**src/rtl/multi_pattern_seq_detector.sv**
```systemverilog
// Serial bit-stream detector matching up to NUM_PAT runtime-programmable patterns
// in parallel, each with its own length, enable, fill tracking and hit counter.

module mpsd_slot #(
  parameter int SEQ_W = 8,
  parameter int CNT_W = 8,
  parameter int LEN_W = 4
) (
  input  logic             clk,
  input  logic             resetn,
  input  logic             we,
  input  logic [SEQ_W-1:0] wr_pattern,
  input  logic [LEN_W-1:0] wr_len,
  input  logic             wr_en,
  input  logic             overlap,
  input  logic             din_valid,
  input  logic [SEQ_W-1:0] new_hist,
  input  logic             cnt_clr,
  output logic             match,
  output logic             seen,
  output logic [CNT_W-1:0] cnt
);
  localparam logic [LEN_W-1:0] LMAX = LEN_W'(SEQ_W);

  logic [SEQ_W-1:0] pat, mask;
  logic [LEN_W-1:0] len, fill, fill_inc;
  logic             en;

  always_comb begin
    // a shift by SEQ_W or more yields an all-ones mask
    mask     = ~({SEQ_W{1'b1}} << len);
    fill_inc = (fill == LMAX) ? LMAX : fill + 1'b1;
    match    = din_valid && !we && en && (len != '0) && (len <= LMAX) &&
               (fill_inc >= len) && ((new_hist & mask) == (pat & mask));
  end

  always_ff @(posedge clk or negedge resetn) begin
    if (!resetn) begin
      pat  <= '0;
      len  <= '0;
      en   <= 1'b0;
      fill <= '0;
      seen <= 1'b0;
      cnt  <= '0;
    end else begin
      if (we) begin
        pat  <= wr_pattern;
        len  <= wr_len;
        en   <= wr_en;
        fill <= '0;
      end else if (din_valid) begin
        fill <= (match && !overlap) ? '0 : fill_inc;
      end
      seen <= match;
      if (cnt_clr)                  cnt <= '0;
      else if (match && cnt != '1)  cnt <= cnt + 1'b1;
    end
  end
endmodule

module multi_pattern_seq_detector #(
  parameter int SEQ_W   = 8,
  parameter int NUM_PAT = 4,
  parameter int CNT_W   = 8,
  parameter int IDX_W   = (NUM_PAT > 1) ? $clog2(NUM_PAT) : 1,
  parameter int LEN_W   = $clog2(SEQ_W + 1)
) (
  input  logic               clk,
  input  logic               resetn,
  input  logic               cfg_we,
  input  logic [IDX_W-1:0]   cfg_idx,
  input  logic [SEQ_W-1:0]   cfg_pattern,
  input  logic [LEN_W-1:0]   cfg_len,
  input  logic               cfg_en,
  input  logic               overlap,
  input  logic               din_valid,
  input  logic               din,
  input  logic               cnt_clr,
  input  logic [IDX_W-1:0]   cnt_idx,
  output logic [NUM_PAT-1:0] seen,
  output logic               seen_any,
  output logic [CNT_W-1:0]   hit_cnt
);
  // the oldest history bit is never compared, so only SEQ_W-1 bits are stored
  logic [SEQ_W-2:0]              hist;
  logic [SEQ_W-1:0]              new_hist;
  logic [NUM_PAT-1:0]            match;
  logic [NUM_PAT-1:0][CNT_W-1:0] cnt_all;

  assign new_hist = {hist, din};

  always_ff @(posedge clk or negedge resetn) begin
    if (!resetn) begin
      hist     <= '0;
      seen_any <= 1'b0;
    end else begin
      if (din_valid) hist <= new_hist[SEQ_W-2:0];
      seen_any <= |match;
    end
  end

  for (genvar i = 0; i < NUM_PAT; i++) begin : g_slot
    mpsd_slot #(.SEQ_W(SEQ_W), .CNT_W(CNT_W), .LEN_W(LEN_W)) u_slot (
      .clk        (clk),
      .resetn     (resetn),
      .we         (cfg_we && (cfg_idx == IDX_W'(i))),
      .wr_pattern (cfg_pattern),
      .wr_len     (cfg_len),
      .wr_en      (cfg_en),
      .overlap    (overlap),
      .din_valid  (din_valid),
      .new_hist   (new_hist),
      .cnt_clr    (cnt_clr),
      .match      (match[i]),
      .seen       (seen[i]),
      .cnt        (cnt_all[i])
    );
  end

  always_comb begin
    hit_cnt = '0;
    for (int i = 0; i < NUM_PAT; i++)
      if (cnt_idx == IDX_W'(i)) hit_cnt = cnt_all[i];
  end
endmodule

```
**config.mk**
```make
export PLATFORM = ihp-sg13g2
export DESIGN_NAME = multi_pattern_seq_detector
export DESIGN_NICKNAME = d
export VERILOG_FILES = /design/src/rtl/multi_pattern_seq_detector.sv
export SDC_FILE = /design/constraint.sdc
export NUM_CORES = 1
export LEC_CHECK = 0
export ABC_AREA = 1
export BUFFER_PORTS_ARGS = -buffer_cell sg13g2_buf_2
export CAP_MARGIN = 5
export CORE_MARGIN = 18
export CORE_UTILIZATION = 50
export CTS_CLUSTER_DIAMETER = 100
export DETAILED_ROUTE_END_ITERATION = 10
export GPL_TIMING_DRIVEN = 0
export PLACE_DENSITY = 0.78
export SYNTH_ARGS = -nofsm -noshare
export SYNTH_HDL_FRONTEND = slang
export SYNTH_SLANG_ARGS = --single-unit
```
**constraint.sdc**
```tcl
create_clock -name clk -period 1.6 [get_ports clk]
set_input_delay 0.32 -clock clk [delete_from_list [all_inputs] [get_ports clk]]
set_output_delay 0.32 -clock clk [all_outputs]
set_load 0.01 [all_outputs]
```
==> results of run 1 <==
## per-layer routing
metal / vias to the layer above / part of all wire (%) / global-route usage, %
Metal1: 2884 / - / -
Metal5: - / 0 / 0
Metal4: 0 / 3.7 / 0
Metal3: 134 / 47 / 14.4
Metal2: 2498 / 50 / 21.0
## state kept, by name (all words and copies together) (netlist names)
signal	cells
g_slot.u_slot.fill	16
g_slot.u_slot.pat	32
g_slot.u_slot.en	4
g_slot.u_slot.len	16
g_slot.u_slot.seen	4
g_slot.u_slot.cnt	32
hist	7
seen_any	1
## cells in the mapped netlist, drive strengths merged
| cell type | count | area [um^2] |
|---|---|---|
| and2 | 3 | 27.2 |
| nand3b | 2 | 25.4 |
| xor2 | 19 | 276 |
| o21ai | 69 | 626 |
| nand4 | 1 | 10.9 |
| xnor2 | 23 | 334 |
| nor2b | 21 | 223 |
| a21oi | 26 | 236 |
| nand2b | 10 | 90.7 |
| nand3 | 60 | 544 |
| a22oi | 8 | 86.8 |
| inv | 67 | 379 |
| nor2 | 80 | 610 |
| nand2 | 258 | 1930 |
| mux2 | 2 | 36.3 |
| buf | 36 | 392 |
| nor3 | 25 | 227 |
| dfrbpq | 112 | 5490 |
## timing repair
action	in CTS	in global routing
setup endpoints to repair	0	22
setup buffers	0	5
resized for setup	0	3
## cell usage in the layout (no fill, tap or decap), drive strengths merged
cell / count
a21oi: 26
xnor2: 23
buf: 131
dfrbpq: 112
a22oi: 8
o21ai: 69
nand3b: 2
nand2b: 10
nand4: 1
nor2: 80
nand2: 258
mux2: 2
nor3: 25
nand3: 60
inv: 67
nor2b: 21
and2: 3
xor2: 19
## logic make-up (layout without fill, tap and decap cells)
family / Yosys count / count (layout) / synth area share, %
multiplexers: 2 / 2 / 0.315
XOR/XNOR: 42 / 42 / 5.28
buffers and inverters: 103 / 198 / 6.68
AO/OA/AOI/OAI: 103 / 103 / 8.22
flip-flops: 112 / 112 / 47.6
AND/OR/NAND/NOR: 460 / 460 / 31.9
## worst min-delay path, cell delays in order
cell     delay, ns
buf_2         0.10
inv_2         0.05
a21oi_1       0.06
## through the flow
step | setup slack, ns | cells | util [%] | instance area [um^2]
2_1_floorplan | 0.322 | 822 | - | 11500
3_3_place_gp | -0.390 | 857 | 53.2 | 11900
3_5_place_dp | -0.223 | 895 | 54.4 | 12100
4_1_cts | 0.0716 | 912 | 57.8 | 12900
5_1_grt | 0.0198 | 917 | 58.0 | 12900
6_report | 0.135 | 917 | 58.0 | 12900
## worst max path at each step
stage | from | cells after the start | endpoint | slack (ns)
after CTS | din_valid | 13 | g_slot[0].u_slot.cnt[6] | 0.07
after global placement | resetn | 1 | g_slot[1].u_slot.fill[1] | -0.39
after global routing | cfg_idx[1] | 14 | g_slot[1].u_slot.fill[2] | 0.02
final | cfg_idx[1] | 14 | g_slot[1].u_slot.fill[1] | 0.13
after floorplan | cfg_we | 15 | g_slot[2].u_slot.cnt[0] | 0.32
after detailed placement | din_valid | 13 | g_slot[0].u_slot.cnt[5] | -0.22
## power groups by stage
stage / Combinational [uW] / Clock [uW] / Sequential (uW)
6_report: 1260 / 2280 / 4560
5_1_grt: 1430 / 2410 / 4600
4_1_cts: 1250 / 2310 / 4560
3_5_place_dp: 1240 / 0 / 4590
3_3_place_gp: 1180 / 0 / 4590
2_1_floorplan: 947 / 0 / 4530
## layout make-up
type	count	area, um^2
clock buffer	17	749
sequential	112	5490
timing repair buffer	78	637
inverter	67	379
multi-input combinational	607	5280
fill	1223	9360
buffer	36	392
==> metrics.cfg, run 1 <==
[synth]
ys_ff_latch=112
ys_seq_area_share_pct=47.6
synthCells=822
synth_warnings=1
syn_avg_cell_area_um2=14.0
synth.distinct_cells=26
syn_nets=846
syn_area_um2=11500

[drt]
wl_metal2_um=10900
ant_nets=0
post_drt_wl_per_cell_um=24.0
dr_wl_metal4_um=806
drt_drc_violations_left=0
vias_per_cell=6.02
drtIter0Drc=289
finalWirelength_um=22000
vias=5516
wl_metal3_um=10300
dr.pass1.iters=5

[cells_and_area]
antennaDiodeCount=0
layout.nets=943
syn_to_final_growth_pct=12.0
drive_gt1_share_pct=11.9

[flow_run]
max-cap-violations=0

[sta]
period_minus_slack_ns=1.47
setup_viol=0
rsz0062_at_grt=no
clock_skew_ns=0.00699
fin_tns_setup_ns=0
tightest_slew_ns=0.317
fmax_mhz=683
drv_fanout=1
timing_hold_violations_final=0
hold_ws_ns=0.252
slew_violations=0
period_share_pct=91.6
slew_headroom_pct=87.4

[setup_path]
cpLargestDelayFamily=simple AND/OR/NAND/NOR gates
path_class=in2reg
r2r-start=g_slot[1].u_slot.en
worstPathRequired_ns=1.78
r2r_end=g_slot[1].u_slot.fill[1]
reg2regPathDepth=10
worst_path_max_delay_cell=buf_1
worstPathMaxFanout=8
critPathLaunchType=input port
arrival_ns=1.65
endpoint_kind=register
reg2reg_slack_ns=0.20
path_buf_inv=5
crit_top_cell=nand2_1
crit_chain=buf_2 -> inv_2 -> nand3_1 -> buf_8 -> buf_1 -> nand2_1 -> nor2b_1 -> nand2_1 -> nor2_1 -> nand2_1 -> nor2_2 -> inv_1 -> nor2_1 -> o21ai_1
slowest_delay_ns=0.19

[pwr]
switchingPower_uw=1740
power_density_nw_per_um2=627
p_int_uw=6360
pwr-share-comb_pct=15.6
leakage_uw=0.653
total_power_uw=8100
p_clk_share_pct=28.2
switching_share_pct=21.5
seqPwrFrac_pct=56.2
irDropWorstVdd_v=0.0183

[floorplanning]
core_region_area_um2=22300
die_y_um=188
initial_core_util_pct=51.8
pin_count=37
tapCellCount=0
die_x_um=188
die_area_um2=35300
rows=39

[global_routing]
grt_pass1_wl_um=35700
grt_pass1_vias=5569
grt_overflow=0
grt_use_total_pct=8.65
grt_max_degree=17
antenna_found_initial=0

[cts]
clk_latency_ns=0.31
clk_pin_slew_worst_paths_ns=0.03
clockBufferDepth=2
tritoncts=done
numCtsBuffers=17
h-tree-depth=4
cts_sinks=112
root_buffer=buf_8
cts_hold_buf=0

[worst_hold_path]
min_from=din
worstHoldEndpoint=hist[0]
hold_class=in2reg
holdPathStages=3

[run_status]
status=complete, but fails checks
violations=fanout limit

[placement]
dp_hpwl_um=16700
place_congestion=0.504
port_buffers=35

Power figures use the tool's default switching activity.
==> run 2, diff against run 1 <==
--- a/config.mk
+++ b/config.mk
@@ -15,3 +15,3 @@
 export GPL_TIMING_DRIVEN = 0
-export PLACE_DENSITY = 0.78
+export PLACE_DENSITY = 0.81
 export SYNTH_ARGS = -nofsm -noshare
==> constraint.sdc (replaced) <==
create_clock -name clk -period 1.3 [get_ports clk]
set_input_delay 0.26 -clock clk [delete_from_list [all_inputs] [get_ports clk]]
set_output_delay 0.26 -clock clk [all_outputs]
set_load 0.1 [all_outputs]
==> run 2 against run 1 <==
Effect of this change: the run ends with fanout limit, setup timing unresolved; clock power is 22% higher; utilization is 2.2 points higher; first-iteration DRC count is 25% higher; sequential power is 24% higher; worst setup slack worse by 0.16 ns; register-to-register slack worse by 0.22 ns; count of clock-buffer cells in the layout stayed put; wire length is 3.4% higher; hold slack worse by 0.046 ns; global-route usage is 0.093 points lower; power is 26% higher.
==> metrics.cfg, run 2 (synthesized netlist as in run 1, its figures left out) <==
[run_status]
status=complete, but fails checks
violations=fanout limit, setup timing

[global_routing]
grt_pass1_wl_um=35600
grt_overflow=0
grt_pass1_vias=5625
grt_max_degree=17
grt_use_total_pct=8.56
antenna_found_initial=0

[placement]
place_congestion=0.499
port_buffers=35
dp_hpwl_um=16800
dp_slack_ns=-0.481

[setup_path]
critPathLaunchType=register
crit_chain=xor2_1 -> nand2_1 -> nor2b_1 -> nand2_1 -> nor2_2 -> nand2_2 -> nor2_2 -> nand2_2 -> nand2_2 -> nand2_2 -> nand2_2
endpoint_kind=register
reg2regPathDepth=11
arrival_ns=1.50
r2r_end=g_slot[1].u_slot.cnt[2]
r2r-start=hist[1]
path_class=reg2reg
crit_top_cell=nand2_2
reg2reg_slack_ns=-0.02
worst_path_max_delay_cell=dfrbpq_2
slowest_delay_ns=0.24
worstPathRequired_ns=1.48
worstPathMaxFanout=7

[worst_hold_path]
holdPathStages=3
min_from=overlap
hold_class=in2reg
worstHoldEndpoint=g_slot[1].u_slot.fill[3]

[drt]
drt_drc_violations_left=0
finalWirelength_um=22800
post_drt_wl_per_cell_um=24.1
drtIter0Drc=362
ant_nets=0
vias_per_cell=6.15
vias=5806
dr.pass1.iters=4

[cells_and_area]
mostFrequentLayoutCell=nand2_1
final_cell_mix=nand2_1 (216), dfrbpq_1 (87), buf_1 (76)
fillers=1186
layout.nets=970
antennaDiodeCount=0
top_regs=g_slot.u_slot.cnt x32, g_slot.u_slot.pat x32
drive_gt1_share_pct=20.2
syn_to_final_growth_pct=16.3

[floorplanning]
tapCellCount=0
core_region_area_um2=22300
initial_core_util_pct=51.8
die_y_um=188
die_x_um=188
die_area_um2=35300
pin_count=37
rows=39

[pwr]
leakage_uw=0.636
irDropWorstVdd_v=0.0110
seqPwrFrac_pct=55.3
power_density_nw_per_um2=761
p_clk_share_pct=27.2
pwr-share-comb_pct=17.5
switchingPower_uw=2260
switching_share_pct=22.1
p_int_uw=7960

[cts]
clockBufferDepth=2
h-tree-depth=4
clk_pin_slew_worst_paths_ns=0.03
clk_latency_ns=0.30
root_buffer=buf_8
cts_sinks=112
numCtsBuffers=17
cts_hold_buf=0
tritoncts=done

[sta]
setup_ws_ns=-0.0224
rsz0062_at_grt=yes
clock_skew_ns=0.00557
drv_fanout=1
tightest_slew_ns=0.270
period_share_pct=102
fmax_mhz=756
timing_hold_violations_final=0
fin_tns_setup_ns=-0.130
setup_viol=8
slew_violations=0
period_minus_slack_ns=1.32
slew_headroom_pct=89.2

[flow_run]
max-cap-violations=0

run 2: worst max-delay path: cells and delay by family (launching register included):
family	cells	cell delay, ns
and+or+nand+nor	10	0.85
DFF	1	0.24
xor gates and xnor gates	1	0.13
run 2: final cells by class:
type                    instances  area (um^2)  area share [%]
plain buffers                  33          367            2.73
multi-input cells             607         5450            40.6
inverters                      67          388            2.89
flip-flops and latches        112         5530            41.2
clock buffers                  17          749            5.58
repair buffers                108          938            6.99
run 2: timing repair:
item                                    CTS  global route
cloned                                    0             0
pin swaps                                11            21
setup buffers                            17            19
endpoints found under the setup margin   46            49
resized for setup                        32            57
run 2: per-layer routing:
| layer | wire, um | part of all wire, % | track usage (%) |
|---|---|---|---|
| Metal5 | 0 | 0 | 0 |
| Metal4 | 1060 | 4.6 | 0.338 |
| Metal3 | 10100 | 44 | 13.7 |
| Metal2 | 11600 | 51 | 21.0 |
run 2: worst max-delay path by stage:
stage	end	start	depth (start not counted)	slack [ns]
after CTS	g_slot[1].u_slot.cnt[2]	hist[0]	12	-0.03
after global placement	g_slot[1].u_slot.seen	resetn	1	-0.60
after detailed placement	g_slot[0].u_slot.cnt[6]	din_valid	13	-0.48
after floorplan	hit_cnt[0]	cnt_idx[1]	4	-0.12
final	g_slot[1].u_slot.cnt[2]	hist[1]	11	-0.02
after global routing	g_slot[1].u_slot.cnt[2]	g_slot[1].u_slot.fill[2]	11	-0.12
run 2: through the flow:
| stage | total power (uW) | cells | util (%) | area, um^2 | hold WS, ns |
|---|---|---|---|---|---|
| floorplan | 6790 | 822 | - | 11500 | 0.266 |
| CTS | 10100 | 929 | 59.0 | 13200 | 0.197 |
| global placement | 7150 | 857 | 53.2 | 11900 | 0.278 |
| global route | 10600 | 944 | 60.2 | 13400 | 0.203 |
| finish | 10200 | 944 | 60.2 | 13400 | 0.207 |
| detailed placement | 7230 | 895 | 54.4 | 12100 | 0.288 |
run 2: power by group through the flow:
stage / Clock, uW / Combinational (uW) / Sequential (uW)
floorplan: 0 / 1210 / 5580
global placement: 0 / 1510 / 5650
detailed placement: 0 / 1580 / 5650
CTS: 2820 / 1680 / 5600
global route: 2940 / 1980 / 5700
finish: 2780 / 1790 / 5650
==> run 3, diff against run 2 <==
Settings changed: ABC_AREA 1 to 0.
==> run 3 against run 2 <==
Effect of this change: the run still ends with fanout limit, setup timing unresolved; hold slack lost 0.043 ns; count of clock-buffer cells in the layout unchanged; non-clock buffer count is 50 higher; synthesized area increased by 3.0%; power rose by 11%; combinational power is 56% higher; first-iteration DRC count rose by 52%; flip-flop and latch count unchanged; die area increased by 2.5%; critical path depth unchanged; sequential power is 1% higher.
==> metrics.cfg, run 3 <==
[run_status]
status=complete, but fails checks
violations=fanout limit, setup timing

[sta]
timing_hold_violations_final=0
fin_tns_setup_ns=-9.17
slew_violations=0
slew_headroom_pct=87.3
setup_ws_ns=-0.251
rsz0062_at_grt=yes
setup_viol=52
period_minus_slack_ns=1.55
tightest_slew_ns=0.319
drv_fanout=1
clock_skew_ns=0.00588
period_share_pct=119
fmax_mhz=645

[drt]
drtIter0Drc=552
finalWirelength_um=26000
wl_metal2_um=13800
dr.pass1.iters=5
wl_metal3_um=10000
vias=5839
dr_wl_metal4_um=2130
vias_per_cell=7.16
top_layer_used=Metal5
ant_nets=0
drt_drc_violations_left=0
post_drt_wl_per_cell_um=31.9

[floorplanning]
die_y_um=190
pin_count=37
tapCellCount=0
initial_core_util_pct=51.2
die_x_um=190
rows=40
core_region_area_um2=23200
die_area_um2=36200

[synth]
synth-xor-area-share_pct=4.88
ys_ff_latch=112
yosys.cell_count.top_type=dfrbpq_1
ys_seq_area_share_pct=46.2
synth_ff_type=dfrbpq_1
syn_area_um2=11900
synth_warnings=1
synthCells=669
synth.distinct_cells=37
syn_avg_cell_area_um2=17.8
syn_nets=693
synth-compound-area-share_pct=8.91
synth.area.mux_share_pct=13.3
netlist.area_leader.share_pct=46.2
netlist_top_cells_count=dfrbpq_1 (112), mux2_1 (68), nor2_1 (43)
synthSimpleGateAreaFrac_pct=18.6
synth_comb_area_leader=simple AND/OR/NAND/NOR gates
synth_area_leader_cell=dfrbpq_1
synth.top_cells.by_area=dfrbpq_1 (46%), mux2_1 (10%), a21oi_1 (3.2%)

[pwr]
leakage_uw=0.688
switching_share_pct=23.4
seqPwrFrac_pct=50.5
total_power_uw=11300
power_density_nw_per_um2=785
switchingPower_uw=2640
p_int_uw=8660
p_clk_share_pct=24.8
pwr-share-comb_pct=24.7
irDropWorstVdd_v=0.0284

[setup_path]
crit_top_cell=nand3_1
worstPathMaxFanout=7
slowest_delay_ns=0.20
path_class=reg2reg
cpLargestDelayFamily=simple AND/OR/NAND/NOR gates
crit_chain=buf_8 -> buf_16 -> nand3_1 -> xor2_1 -> buf_1 -> nand3_1 -> nor2_2 -> nor4_2 -> buf_2 -> nand4_1 -> mux2_1
path_buf_inv=4
worstPathRequired_ns=1.48
worst_path_max_delay_cell=nor4_2
endpoint_kind=register
critPathLaunchType=register
arrival_ns=1.73

[placement]
dp_slack_ns=-0.632
port_buffers=31
place_congestion=0.475
dp_hpwl_um=17900

[global_routing]
grt_pass1_wl_um=40300
grt_use_total_pct=9.67
grt_overflow=0
grt_pass1_vias=5686
antenna_found_initial=0
grt_max_degree=17

[cells_and_area]
drive_gt1_share_pct=22.7
final_cell_mix=dfrbpq_1 (98), buf_1 (93), mux2_1 (68)
fin_util_pct=62.0
antennaDiodeCount=0
layout.nets=841
top_regs=g_slot.u_slot.cnt x32, g_slot.u_slot.pat x32
syn_to_final_growth_pct=21.1
fillers=1021
mostFrequentLayoutCell=dfrbpq_1

[flow_run]
max-cap-violations=0

[cts]
clockBufferDepth=2
numCtsBuffers=17
root_buffer=buf_8
clk_latency_ns=0.30
cts_sinks=112
h-tree-depth=4
tritoncts=done
clk_pin_slew_worst_paths_ns=0.03

[worst_hold_path]
hold_class=in2reg

run 3: cell count changes after synthesis, moves of 15 or more:
| cell | change |
|---|---|
| nand3_1 | -25 |
| mux2_1 | +66 |
| nand2_1 | -212 |
| nand2_2 | -15 |
| o21ai_1 | -30 |
| nor2_1 | -29 |
| a21oi_1 | +16 |
| inv_1 | -25 |
run 3: path summary, 6_finish.rpt:
path                       depth (start not counted)                       to  slack [ns]                startpoint
max reg2reg                                       11  g_slot[1].u_slot.cnt[3]       -0.25  g_slot[1].u_slot.fill[0]
min in group asynchronous                          2  g_slot[3].u_slot.len[1]        0.34                    resetn
min reg2reg                                        1      g_slot[1].u_slot.en        0.32       g_slot[1].u_slot.en
max in group asynchronous                          4      g_slot[2].u_slot.en        0.39                    resetn
min                                                2                  hist[0]        0.16                       din
max                                               11  g_slot[1].u_slot.cnt[3]       -0.25  g_slot[1].u_slot.fill[0]
run 3: power groups by stage:
stage | registers, uW | logic (uW) | clock network, uW
global route | 5750 | 2980 | 2930
CTS | 5640 | 2620 | 2810
floorplan | 5570 | 1830 | 0
global placement | 5610 | 2180 | 0
finish | 5710 | 2790 | 2800
detailed placement | 5620 | 2370 | 0
run 3: repair_timing:
| action | in CTS | in global routing |
|---|---|---|
| gates cloned | 0 | 0 |
| setup buffers | 52 | 12 |
| gates resized for setup | 101 | 33 |
| endpoints found under the setup margin | 63 | 66 |
| pin swaps | 59 | 36 |
| hold buffers | 0 | 0 |
run 3: area by class of cell:
| type | instances | area (um^2) | area share (%) |
|---|---|---|---|
| repair buffers | 142 | 1560 | 10.9 |
| inverters | 36 | 209 | 1.45 |
| multi-input cells | 459 | 5710 | 39.6 |
| flip-flops and latches | 112 | 5510 | 38.3 |
| plain buffers | 49 | 655 | 4.55 |
| clock buffers | 17 | 749 | 5.21 |
run 3: layer usage:
layer,vias up,track usage [%]
Metal1,2715,-
Metal2,2737,26.5
Metal3,377,13.0
Metal4,10,0.852
Metal5,-,0
run 3: logic make-up (layout without fill, tap and decap cells):
| family | Yosys count | count (layout) |
|---|---|---|
| mux | 78 | 78 |
| buf+inv | 98 | 244 |
| xor+xnor | 40 | 40 |
| flops | 112 | 112 |
| simple gates | 235 | 235 |
| compound gates | 106 | 106 |
run 3: through the flow:
| stage | instance area (um^2) | cells | hold WS, ns |
|---|---|---|---|
| finish | 14400 | 815 | 0.163 |
| global route | 14400 | 815 | 0.144 |
| CTS | 14200 | 810 | 0.143 |
| detailed placement | 12700 | 751 | 0.303 |
| global placement | 12300 | 700 | 0.291 |
| floorplan | 12000 | 669 | 0.279 |
